## config.mk

```make
export PLATFORM = asap7
export DESIGN_NAME = alu_share_arbiter
export DESIGN_NICKNAME = d
export VERILOG_FILES = /design/src/rtl/alu_share_arbiter.sv
export SDC_FILE = /design/constraint.sdc
export NUM_CORES = 1
export LEC_CHECK = 0
export ABC_AREA = 1
export BUFFER_PORTS_ARGS = -buffer_cell BUFx4_ASAP7_75t_R
export CAP_MARGIN = 20
export CORE_UTILIZATION = 30
export CORNER = TC
export CTS_CLUSTER_DIAMETER = 15
export CTS_CLUSTER_SIZE = 14
export DETAILED_ROUTE_END_ITERATION = 16
export PLACE_DENSITY_LB_ADDON = 0.12
export SLEW_MARGIN = 10
export SYNTH_ARGS = -nofsm -noshare
export SYNTH_HDL_FRONTEND = slang
export SYNTH_SLANG_ARGS = --single-unit
```

## constraint.sdc

```tcl
# times in ps, capacitances in fF
create_clock -name clk -period 320 [get_ports clk]
set_input_delay 48 -clock clk [delete_from_list [all_inputs] [get_ports clk]]
set_output_delay 48 -clock clk [all_outputs]
set_load 2 [all_outputs]
```

## src/rtl/alu_share_arbiter.sv

```systemverilog
// rtl/alu_share_arbiter.sv - round-robin sharing of one combinational RV32I ALU between two requesters
module alu_share_arbiter #(
  parameter int XLEN        = 32,
  parameter int ALU_LATENCY = 1
) (
  input  logic            clk,
  input  logic            rst,
  input  logic            req0_valid,
  output logic            req0_ready,
  input  logic [XLEN-1:0] req0_op1,
  input  logic [XLEN-1:0] req0_op2,
  input  logic [2:0]      req0_funct3,
  input  logic            req0_funct7,
  input  logic            req1_valid,
  output logic            req1_ready,
  input  logic [XLEN-1:0] req1_op1,
  input  logic [XLEN-1:0] req1_op2,
  input  logic [2:0]      req1_funct3,
  input  logic            req1_funct7,
  output logic            resp0_valid,
  input  logic            resp0_ready,
  output logic [XLEN-1:0] resp0_result,
  output logic            resp1_valid,
  input  logic            resp1_ready,
  output logic [XLEN-1:0] resp1_result,
  output logic [XLEN-1:0] alu_op1,
  output logic [XLEN-1:0] alu_op2,
  output logic [2:0]      alu_funct3,
  output logic            alu_funct7,
  input  logic [XLEN-1:0] alu_adder_rsv,
  input  logic [XLEN-1:0] alu_comparator_rsv,
  input  logic [XLEN-1:0] alu_shifter_rsv,
  output logic            grant_id
);

  typedef enum logic [1:0] {IDLE = 2'd0, EXEC = 2'd1, RESP = 2'd2} state_t;

  localparam logic [3:0] LAST_CNT = 4'(ALU_LATENCY - 1);

  state_t          state;
  logic            last_grant;
  logic [3:0]      lat_cnt;
  logic [XLEN-1:0] sel_result;
  logic            resp_done;

  // On a conflict the requester that did not win last time is readied.
  always_comb begin
    req0_ready = 1'b0;
    req1_ready = 1'b0;
    if (state == IDLE) begin
      req0_ready = req0_valid && (!req1_valid || last_grant);
      req1_ready = req1_valid && (!req0_valid || !last_grant);
    end
  end

  always_comb begin
    sel_result = alu_adder_rsv;
    case (alu_funct3)
      3'b001, 3'b101: sel_result = alu_shifter_rsv;
      3'b010, 3'b011: sel_result = alu_comparator_rsv;
      default:        sel_result = alu_adder_rsv;
    endcase
  end

  assign resp_done = grant_id ? resp1_ready : resp0_ready;

  // The alu_* registers double as the operand latch, so they stay stable through EXEC and RESP.
  always_ff @(posedge clk) begin
    if (rst) begin
      state        <= IDLE;
      last_grant   <= 1'b1;
      grant_id     <= 1'b0;
      lat_cnt      <= 4'd0;
      alu_op1      <= '0;
      alu_op2      <= '0;
      alu_funct3   <= 3'b000;
      alu_funct7   <= 1'b0;
      resp0_valid  <= 1'b0;
      resp1_valid  <= 1'b0;
      resp0_result <= '0;
      resp1_result <= '0;
    end else begin
      case (state)
        IDLE: begin
          if (req0_ready) begin
            alu_op1    <= req0_op1;
            alu_op2    <= req0_op2;
            alu_funct3 <= req0_funct3;
            alu_funct7 <= req0_funct7;
            grant_id   <= 1'b0;
            last_grant <= 1'b0;
            lat_cnt    <= 4'd0;
            state      <= EXEC;
          end else if (req1_ready) begin
            alu_op1    <= req1_op1;
            alu_op2    <= req1_op2;
            alu_funct3 <= req1_funct3;
            alu_funct7 <= req1_funct7;
            grant_id   <= 1'b1;
            last_grant <= 1'b1;
            lat_cnt    <= 4'd0;
            state      <= EXEC;
          end
        end
        EXEC: begin
          lat_cnt <= lat_cnt + 4'd1;
          if (lat_cnt == LAST_CNT) begin
            state <= RESP;
            if (grant_id) begin
              resp1_valid  <= 1'b1;
              resp1_result <= sel_result;
            end else begin
              resp0_valid  <= 1'b1;
              resp0_result <= sel_result;
            end
          end
        end
        RESP: begin
          if (resp_done) begin
            resp0_valid <= 1'b0;
            resp1_valid <= 1'b0;
            state       <= IDLE;
          end
        end
        default: state <= IDLE;
      endcase
    end
  end

endmodule

```

After elaboration in Yosys (flattened, before gate mapping)

Index checks and enable logic that the tools add are counted.

Flip-flop bits (word level): 142
Output and inout port bits: 137

$add $sub $neg: 1
Equal/unequal tests: 11
Multiplexer cells: 29
Bitwise logic cells: 1
Reduce and logical (&&, ||, !) cells: 21

Operators with widths:

| operator                                      | number |
|---|---|
| two-way mux 32 bit                            | 4 |
| one-hot mux 32 bit (2 select lines)           | 1 |
| two-way mux 1 bit                             | 12 |
| AND reduction 3 bit                           | 3 |
| two-way mux 2 bit                             | 4 |
| two-way mux 4 bit                             | 2 |
| != test 2 bit, second input constant          | 4 |
| one-hot mux 4 bit (2 select lines)            | 1 |
| AND reduction 4 bit                           | 2 |
| == test 3 x 2 -> 1 bit, second input constant | 2 |
| two-way mux 3 bit                             | 2 |
| one-hot mux 2 bit (3 select lines)            | 1 |
| nonzero test 2 bit                            | 3 |
| adder 4 x 1 -> 4 bit, second input constant   | 1 |
| logical NOT 4 bit                             | 1 |
| one-hot mux 1 bit (2 select lines)            | 2 |
| AND reduction 2 bit                           | 2 |
| OR reduction 2 bit                            | 2 |
| == test 3 x 1 -> 1 bit, second input constant | 1 |
| == test 3 bit, second input constant          | 1 |
| logical NOT 1 bit                             | 3 |
| != test 3 bit, second input constant          | 1 |
| == test 2 x 1 -> 1 bit, second input constant | 1 |
| == test 2 bit, second input constant          | 1 |
| 4 further kinds                               | 6 |

Depth between registers and ports, before layout

Gate-level depths: netlist (run 1).

Depth after elaboration: 7
Depth in mapped cells: 9
Gate-level depth less buffers: 7

Least setup slack after synthesis (run 1)

No wires, ideal clock.

Path kind: reg2reg
Start point: reg state[1]
End point: reg alu_op1[11]
Setup time: 21.5 ps
Arrival time: 244.2 ps
Data required time: 298.5 ps
Path slack: 54.3 ps
Stages on the path, launching flop included: 10
Cells stage by stage: DFFHQNx1 AND2x2 BUFx6f INVx4 AOI21x1 BUFx2 BUFx6f BUFx12f OAI21x1 AOI21x1

Word-level cells in the longest chain between the ends: 4
Elaborated cells between the ends (all ways): 6

RTL lines:

| element                              | line   | source |
|---|---|---|
| start, declared                      | 40     | `state_t state;` |
| start signal, assigned               | 70     | `state <= IDLE;` |
| start signal, assigned               | 93     | `state <= EXEC;` |
| start signal, assigned               | 102    | `state <= EXEC;` |
| logical NOT 2 bit *                  | 50, 83 |  |
| two-way mux 1 bit                    | 50     | `if (state == IDLE) begin` |
| nonzero test 2 bit (no source line)  | --     |  |
| AND reduction 2 bit (no source line) | --     |  |
| end signal, assigned                 | 86     | `alu_op1 <= req0_op1;` |
| end signal, assigned                 | 95     | `alu_op1 <= req1_op1;` |
| end, declared                        | 26     | `output logic [XLEN-1:0] alu_op1,` |

Every way passes the cells marked *; elsewhere a longest branch is shown, timed or not.
A chain may end at the register's enable or synchronous reset.

Worst setup path after layout (run 1)

Start point: reg state[0]
End point: out req0_ready

Word-level cells in the longest chain between the ends: 2

RTL lines:

| element           | line | source |
|---|---|---|
| logical NOT 2 bit | 50   |  |
| two-way mux 1 bit | 50   |  |
| end, declared     | 9    | `output logic req0_ready,` |

Every way passes these cells.

==> flow_metrics.tcl, run 1 <==
set metrics [dict create \
    status "finished, final reports clean" \
    async_flop_share_pct 0 \
    hold_start "rst" \
    cp.required_ps 272 \
    synth_cells 1225 \
    hold_depth 3 \
    worstSkewPairLatency_ps 80 \
    internal_power_w 0.00162 \
    leakagePower_nw 169 \
    reg2reg_slack_ps 43 \
    clkPwrFrac_pct 27.4 \
    vias 10894 \
    io_buffers 374 \
    maxCapViolations 0 \
    fp.dieW_um 23.4 \
    post-route-period-util_pct 92.7 \
    numCtsBuffers 17 \
    rr_endpoint "alu_op2[5]" \
    p_sw_share_pct 39.0 \
    cts-htree-levels 4 \
    vdd.ir_drop.worst_mv 6.10 \
    cts_buffer_depth 2 \
    initial_core_util_pct 30.2 \
    power_w 0.00265 \
    setup.worst_path.start "state[0]" \
    synthFlopType "DFFHQNx1" \
    min_path_type "input pin to flop" \
    layout_common_cells "BUFx4, INVx1, AOI21x1" \
    p_per_area_mw_per_mm2 14300 \
    dieArea_um2 549 \
    ios 375 \
    synth_comb_area_leader "compound AO/OA/AOI/OAI gates" \
    post-place-ws_ps 55.3 \
    synth-xor-area-share_pct 0 \
    track_usage_pct 8.92 \
    drive_above_1_share_pct 28.4 \
    ant_nets 0 \
    dp_hpwl_um 2980 \
    path_max_fanout 6 \
    setup_viol 0 \
    syn-num-nets 1463 \
    synthAdderAreaFrac_pct 0 \
    fin_setup_tns_ps 0 \
    antenna_cells 0 \
    yosysUniqueCellTypes 22 \
    min_to "resp1_result[15]" \
    drt_wl_total_um 3960 \
    cts_root_buf "BUFx8" \
    crit_path_end_kind "output pin" \
    rows 79 \
    finalNetCount 1800 \
    drt_iter0_drc 128 \
    syn-cell-area_um2 138 \
    areaGrowthSynthToFinish_pct 34.2 \
    postSynthAreaPerCell_um2 0.112 \
    core_um2 456 \
    nFillCells 2444 \
    grt_pass1_vias 10448 \
    crit_type "flop to output pin" \
    fmax_mhz 3370 \
    yosysSeqAreaShare_pct 30.1 \
    power.switching_w 0.00104 \
    p_seq_share_pct 27.3 \
    grt_max_degree 69 \
    wl_per_cell_um 2.29 \
    cts_resized 0 \
    synth-compound-area-share_pct 33.2 \
    yosys_warnings 1 \
    hold_violations 0 \
    finalClockSkew_ps 5.40 \
    worst_slack_ps 23.4 \
    fin_crit_ps 297 \
    worst_pin_slew_ps 222 \
    slew_violations 0 \
    rsz0062_at_grt "no" \
    pwr-share-comb_pct 45.3 \
    grt-ovfl-total 0 \
    cts.reportedPaths.clkPinSlew_ps 13 \
    grt_pass1_wl_um 6030 \
    rr_startpoint "last_grant" \
    clock_sinks 142 \
    drcViolationCount 0 \
    cp-start-kind "flop" \
    ys_seq_elements 142 \
    first_pass_iters 3 \
    max_slew_margin_pct 30.6 \
    vias_per_cell 6.29 \
    cp.arrival_ps 249 \
    cts_tree "built" \
    synth_simple_gate_area_share_pct 20.5 \
    final_common_cell "BUFx4" \
    place.gp.congestion 0.539 \
    r2r_cells 6 \
    die_y_um 23.4 \
]
-- repair_timing --
action                                 CTS  global route
hold buffers                             1             0
setup endpoints to repair                0             1
setup buffers                            0             1
endpoints found under the hold margin    3             0
-- layer usage --
metal	part of all wire (%)	global-route usage (%)	routed length (µm)
M2	39	18.7	1530
M3	42	15.6	1680
M4	12	5.87	491
M6	0	0	0
M7	0	0	0
M5	6.5	4.12	259
-- cells by family after synthesis --
group           Yosys count
buf+inv                 435
compound gates          385
simple gates            263
flops                   142
-- area by class of cell --
| class | count | area, µm² | area share (%) |
|---|---|---|---|
| Clock buffer | 22 | 6.71 | 3.63 |
| Timing Repair Buffer | 404 | 42.0 | 22.7 |
| Tap cell | 158 | 4.61 | 2.49 |
| Inverter | 349 | 15.4 | 8.31 |
| Multi-Input combinational cell | 648 | 73.9 | 40.0 |
| Sequential cell | 142 | 41.4 | 22.4 |
| Clock inverter | 10 | 0.846 | 0.457 |
-- through the flow --
step	cell area (µm²)	instances	utilization (%)	hold WS [ps]
6_report	185	1733	40.5	11.5
4_1_cts	185	1732	40.5	7.33
3_5_place_dp	177	1699	38.8	54.1
5_1_grt	185	1733	40.5	6.19
3_3_place_gp	177	1699	38.8	53.8
2_1_floorplan	138	1225	-	51.7
-- synth_stat cells, drive strengths merged, types with 3 or more instances --
cell	count	share of area, %
AND3	33	2.1
AO21	3	0.19
AOI21	209	18
BUF	86	5.1
DFFHQN	142	30
INV	349	11
NAND2	114	7.3
NOR2	41	2.6
NOR3	68	7.9
OAI21	139	12
OAI22	32	3.4
OR3	3	0.19
-- registers in the layout, indices dropped and copies added (netlist names) --
name          count
alu_op1          32
alu_op2          32
resp0_result     32
resp1_result     32
lat_cnt           4
alu_funct3        3
state             2
alu_funct7        1
grant_id          1
last_grant        1
resp0_valid       1
resp1_valid       1
-- worst max-delay path: stages, from the launching register on --
cell	delay (ps)
DFFHQNx1	57
AND2x2	41
INVx4	15
NOR2x1	21
BUFx4	34
-- worst max path at each step --
stage,end,slack [ps],cells past startpoint
after floorplan,alu_op1[11],54,9
after global placement,resp0_result[30],54,7
after detailed placement,resp1_result[11],55,8
after CTS,req0_ready,2,4
after global routing,req0_ready,7,4
final,req0_ready,23,4
-- power by group through the flow --
| stage | Combinational (W) | Clock (W) | Sequential [W] |
|---|---|---|---|
| 6_report | 0.00120 | 0.000728 | 0.000724 |
| 5_1_grt | 0.00127 | 0.000763 | 0.000726 |
| 4_1_cts | 0.00122 | 0.000742 | 0.000725 |
| 3_5_place_dp | 0.00121 | 0 | 0.000741 |
| 3_3_place_gp | 0.00121 | 0 | 0.000741 |
| 2_1_floorplan | 0.000899 | 0 | 0.000739 |
Note: power is estimated with default switching activity, not from simulation.
==> run 2: changes to the inputs <==
==> constraint.sdc (replaced) <==
# times in ps, capacitances in fF
create_clock -name clk -period 330 [get_ports clk]
set_input_delay 49.5 -clock clk [delete_from_list [all_inputs] [get_ports clk]]
set_output_delay 49.5 -clock clk [all_outputs]
set_load 2 [all_outputs]
==> run 2 against run 1 <==
Compared with the run above:
- clock-buffer cell count is 9 higher
- largest cell class unchanged
- flip-flop and latch count did not move
- worst hold slack improved by 4.4 ps
- cell area down 0.10%
==> flow_metrics.tcl, run 2 (synthesis results as in run 1) <==
set metrics [dict create \
    status "finished, final reports clean" \
    die_y_um 23.4 \
    fin_crit_ps 312 \
    worst_slack_ps 17.8 \
    io_buffers 374 \
    regArea_um2 41.4 \
    numCtsBuffers 17 \
    finalClockSkew_ps 4.24 \
    slew_violations 0 \
    post-route-period-util_pct 94.6 \
    rsz0062_at_grt "no" \
    wl_m3_um 1680 \
    worst_pin_slew_ps 178 \
    wl_m2_um 1550 \
    fp.dieW_um 23.4 \
    antenna_cells 0 \
    wl_m4_um 509 \
    drive_above_1_share_pct 28.3 \
    max_slew_margin_pct 44.2 \
    path_max_fanout 16 \
    cp-start-kind "flop" \
    p_sw_share_pct 38.2 \
    layout_common_cells "BUFx4, INVx1, AOI21x1" \
    rows 79 \
    post-place-ws_ps 52.3 \
    grt_pass1_wl_um 6040 \
    cp.required_ps 281 \
    first_pass_iters 3 \
    grt_max_degree 69 \
    areaGrowthSynthToFinish_pct 34.1 \
    cts.reportedPaths.clkPinSlew_ps 12 \
    maxCapViolations 0 \
    fmax_mhz 3200 \
    crit_type "flop to output pin" \
    finalNetCount 1799 \
    dp_hpwl_um 2980 \
    cts-htree-levels 4 \
    place.gp.congestion 0.542 \
    pwr-share-comb_pct 45.5 \
    final_common_cell "BUFx4" \
    crit_path_end_kind "output pin" \
    setup_viol 0 \
    internal_power_w 0.00158 \
    wl_per_cell_um 2.28 \
    p_per_area_mw_per_mm2 13900 \
    clock_sinks 142 \
    cts_tree "built" \
    clkPwrFrac_pct 27.0 \
    grt_pass1_vias 10538 \
    vdd.ir_drop.worst_mv 6.55 \
    nFillCells 2470 \
    p_seq_share_pct 27.5 \
    grt-ovfl-total 0 \
    dieArea_um2 549 \
    cts_root_buf "BUFx8" \
    drt_iter0_drc 159 \
    leakagePower_nw 168 \
    worstSkewPairLatency_ps 79 \
    hold_violations 0 \
    core_um2 456 \
    min_path_type "input pin to flop" \
    multiInputGateArea_um2 73.9 \
    ant_nets 0 \
    fin_setup_tns_ps 0 \
    ios 375 \
    drt_wl_total_um 3950 \
    track_usage_pct 8.90 \
    ctsHoldBuffers 0 \
    drcViolationCount 0 \
    placed_area_um2 177 \
    cts_setup_buffers 0 \
    postLayoutCellArea_um2 185 \
    vias_per_cell 6.29 \
    initial_core_util_pct 30.2 \
    power.switching_w 0.000980 \
    cp.arrival_ps 263 \
    cts_buffer_depth 2 \
    vias 10893 \
]
## run 2: changes by cell type in the layout (fill, tap and decap cells not counted)
cell,previous run,this run
BUFx4f,1,8
INVx3,7,0
BUFx10,4,7
INVx4,1,0
BUFx2,1,0
BUFx6f,11,12
INVx6,2,1
INVx5,1,0
BUFx24,3,1
## run 2: stage by stage
| step | hold slack (ps) | total power (W) | util, % | std cells |
|---|---|---|---|---|
| 3_3_place_gp | 53.7 | 0.00190 | 38.9 | 1700 |
| 4_1_cts | 11.0 | 0.00260 | 40.5 | 1731 |
| 2_1_floorplan | 51.7 | 0.00159 | - | 1225 |
| 6_report | 16.0 | 0.00257 | 40.5 | 1731 |
| 3_5_place_dp | 54.2 | 0.00190 | 38.9 | 1700 |
| 5_1_grt | 12.3 | 0.00267 | 40.5 | 1731 |
## run 2: power groups by stage
stage	registers, W	logic [W]	clock network (W)
6_report	0.000704	0.00117	0.000693
5_1_grt	0.000708	0.00123	0.000725
4_1_cts	0.000705	0.00119	0.000706
3_5_place_dp	0.000719	0.00118	0
3_3_place_gp	0.000720	0.00118	0
2_1_floorplan	0.000717	0.000872	0
## run 2: final cells by class
| cell class | instances | area share [%] |
|---|---|---|
| clock buffer | 31 | 4.04 |
| inverter | 349 | 8.34 |
| multi-input combinational | 648 | 40.0 |
| sequential | 142 | 22.4 |
| tap | 158 | 2.49 |
| timing repair buffer | 403 | 22.7 |
## run 2: path summary, 6_finish.rpt
path	start	to	slack, ps	depth (start not counted)
max	state[1]	req0_ready	18	4
min	rst	resp1_result[0]	16	2
max reg2reg	state[0]	alu_op1[27]	51	6
min reg2reg	resp1_valid	resp1_valid	55	1
## run 2: repair_timing
action | CTS | global route
endpoints found under the hold margin | 0 | 0
gates resized for setup | 0 | 2
endpoints found under the setup margin | 0 | 1
## run 2: worst max-delay path: stages (launching register included)
cell      delay, ps
DFFHQNx1         55
AND2x2           39
INVx6            26
NOR2x1           27
BUFx4            35
## run 2: metal layers
layer  vias to the layer above  global-route usage (%)
M1                        4445                       -
M2                        5636                    19.1
M3                         594                    15.6
M4                         214                    5.84
M5                           4                    3.69
M6                           0                       0
M7                           -                       0
==> run 3: changes to the inputs <==
--- a/config.mk
+++ b/config.mk
@@ -10,6 +10,7 @@
 export CAP_MARGIN = 20
 export CORE_UTILIZATION = 30
 export CORNER = TC
+export CTS_BUF_LIST = BUFx4_ASAP7_75t_R
 export CTS_CLUSTER_DIAMETER = 15
 export CTS_CLUSTER_SIZE = 14
 export DETAILED_ROUTE_END_ITERATION = 16
==> run 3 against run 2 <==
Compared with the run above:
- power down 16%
- critical path type unchanged
- clock power down 58%
- worst setup slack better by 9.2 ps
- worst hold slack worse by 4.9 ps
- global-route usage about the same
- combinational power about the same
- largest power group unchanged
- critical path depth unchanged
- wire length up 0.23%
- clock-buffer cell count down 14
- flip-flop and latch count unchanged
- sequential share of layout area up 0.58 points
==> flow_metrics.tcl, run 3 (synthesis results as in run 1) <==
set metrics [dict create \
    status "finished, final reports clean" \
    die_y_um 23.4 \
    crit_path_end "req0_ready" \
    vdd.ir_drop.worst_mv 6.42 \
    p_seq_share_pct 32.1 \
    power.switching_w 0.000941 \
    io_buffers 374 \
    top_usage_layer "M2" \
    drt_wl_total_um 3960 \
    grt_max_degree 69 \
    cts_buffer_depth 2 \
    leakagePower_nw 160 \
    layout_common_cells "BUFx4, INVx1, AOI21x1" \
    rr_endpoint "alu_funct3[1]" \
    m2_usage_pct 19.1 \
    setup_viol 0 \
    r2r_cells 7 \
    m4_usage_pct 5.97 \
    wl_m2_um 1540 \
    post-route-period-util_pct 91.8 \
    max_slew_margin_pct 44.0 \
    rr_startpoint "state[0]" \
    fp.dieW_um 23.4 \
    rows 79 \
    ios 375 \
    drive_above_1_share_pct 28.4 \
    finalNetCount 1802 \
    postLayoutCoreUtil_pct 39.5 \
    min_path_type "input pin to flop" \
    reg2reg_slack_ps 38 \
    grt_pass1_wl_um 6040 \
    wl_m4_um 513 \
    ctsHoldBuffers 0 \
    drcViolationCount 0 \
    vias 10870 \
    first_pass_iters 3 \
    clock_sinks 142 \
    grt.m3_usage_pct 15.5 \
    core_um2 456 \
    final_common_cell "BUFx4" \
    pwr-share-comb_pct 54.3 \
    track_usage_pct 8.92 \
    p_sw_share_pct 43.5 \
    dieArea_um2 549 \
    crit_type "flop to output pin" \
    setup.worst_path.start "last_grant" \
    areaGrowthSynthToFinish_pct 30.7 \
    crit_path_end_kind "output pin" \
    p_per_area_mw_per_mm2 12000 \
    internal_power_w 0.00122 \
    place.gp.congestion 0.542 \
    cp.arrival_ps 253 \
    clkPwrFrac_pct 13.6 \
    path_max_fanout 4 \
    grt_pass1_vias 10546 \
    dp_hpwl_um 2980 \
    cts-htree-levels 4 \
    instances_no_fill 1734 \
    fmax_mhz 3300 \
    vias_per_cell 6.27 \
    hold_violations 0 \
    numCtsBuffers 17 \
    wl_per_cell_um 2.28 \
    maxCapViolations 0 \
    initial_core_util_pct 30.2 \
    wl_m3_um 1680 \
    worst_slack_ps 27.0 \
    ant_nets 0 \
    slew_violations 0 \
    worst_pin_slew_ps 179 \
    rsz0062_at_grt "no" \
    dp.cells 1700 \
    postLayoutCellArea_um2 180 \
    placed_area_um2 177 \
    cp-start-kind "flop" \
    fin_setup_tns_ps 0 \
    finalClockSkew_ps 4.97 \
    cts_root_buf "BUFx4" \
    cts.reportedPaths.clkPinSlew_ps 24 \
    cp.required_ps 281 \
    grt-ovfl-total 0 \
    post-place-ws_ps 52.3 \
    fin_crit_ps 303 \
    antenna_cells 0 \
    drt_iter0_drc 154 \
    cts_tree "built" \
    worstSkewPairLatency_ps 81 \
]
==> run 3: cell types whose count changed in the layout (fill, tap and decap cells not counted) <==
cell,previous run,this run
BUFx4,374,391
BUFx8,1,0
BUFx16f,16,0
BUFx4f,8,0
INVx2,4,18
BUFx3,15,18
BUFx10,7,1
==> run 3: repair_timing <==
| item | 4_1_cts | 5_1_grt |
|---|---|---|
| hold endpoints to repair | 0 | 0 |
| gates resized for setup | 2 | 0 |
| cloned | 0 | 0 |
| setup buffers | 0 | 3 |
| setup endpoints to repair | 1 | 1 |
==> run 3: worst max-delay path, cell delays in order, from the launching register on <==
cell and delay (ps):
DFFHQNx1 61, INVx1 18, OAI21x1 31, NOR2x1 26, BUFx4 35
==> run 3: power groups by stage <==
stage	Sequential [W]	Combinational, W	Clock [W]
after global routing	0.000699	0.00124	0.000323
after CTS	0.000696	0.00119	0.000306
after floorplan	0.000717	0.000872	0
final	0.000695	0.00117	0.000293
after detailed placement	0.000719	0.00118	0
after global placement	0.000720	0.00118	0
==> run 3: worst min-delay path by stage <==
stage / depth (start not counted) / start / end
2_1_floorplan: 1 / resp1_valid / resp1_valid
3_3_place_gp: 1 / resp1_valid / resp1_valid
3_5_place_dp: 1 / resp1_valid / resp1_valid
4_1_cts: 4 / alu_adder_rsv[28] / resp0_result[28]
5_1_grt: 5 / req1_op2[1] / alu_op2[1]
6_report: 2 / rst / resp1_result[0]
==> run 3: per-stage QoR <==
step | total power (W) | hold WS (ps)
5_1_grt | 0.00226 | 1.36
3_5_place_dp | 0.00190 | 54.2
6_report | 0.00216 | 11.0
4_1_cts | 0.00219 | 4.14
2_1_floorplan | 0.00159 | 51.7
3_3_place_gp | 0.00190 | 53.7
==> run 3: final cells by class <==
type                    instances  area [µm²]
clock buffers                  17        1.74
well taps                     158        4.61
fillers                      2493         276
flip-flops and latches        142        41.4
clock inverters                14       0.816
multi-input cells             648        73.9
repair buffers                406        42.1
inverters                     349        15.4
==> run 3: routing by layer <==
metal	vias up	part of all wire, %
M1	4451	-
M2	5607	39
M3	596	42
M4	212	13
M5	4	5.7
M6	0	0
M7	-	0
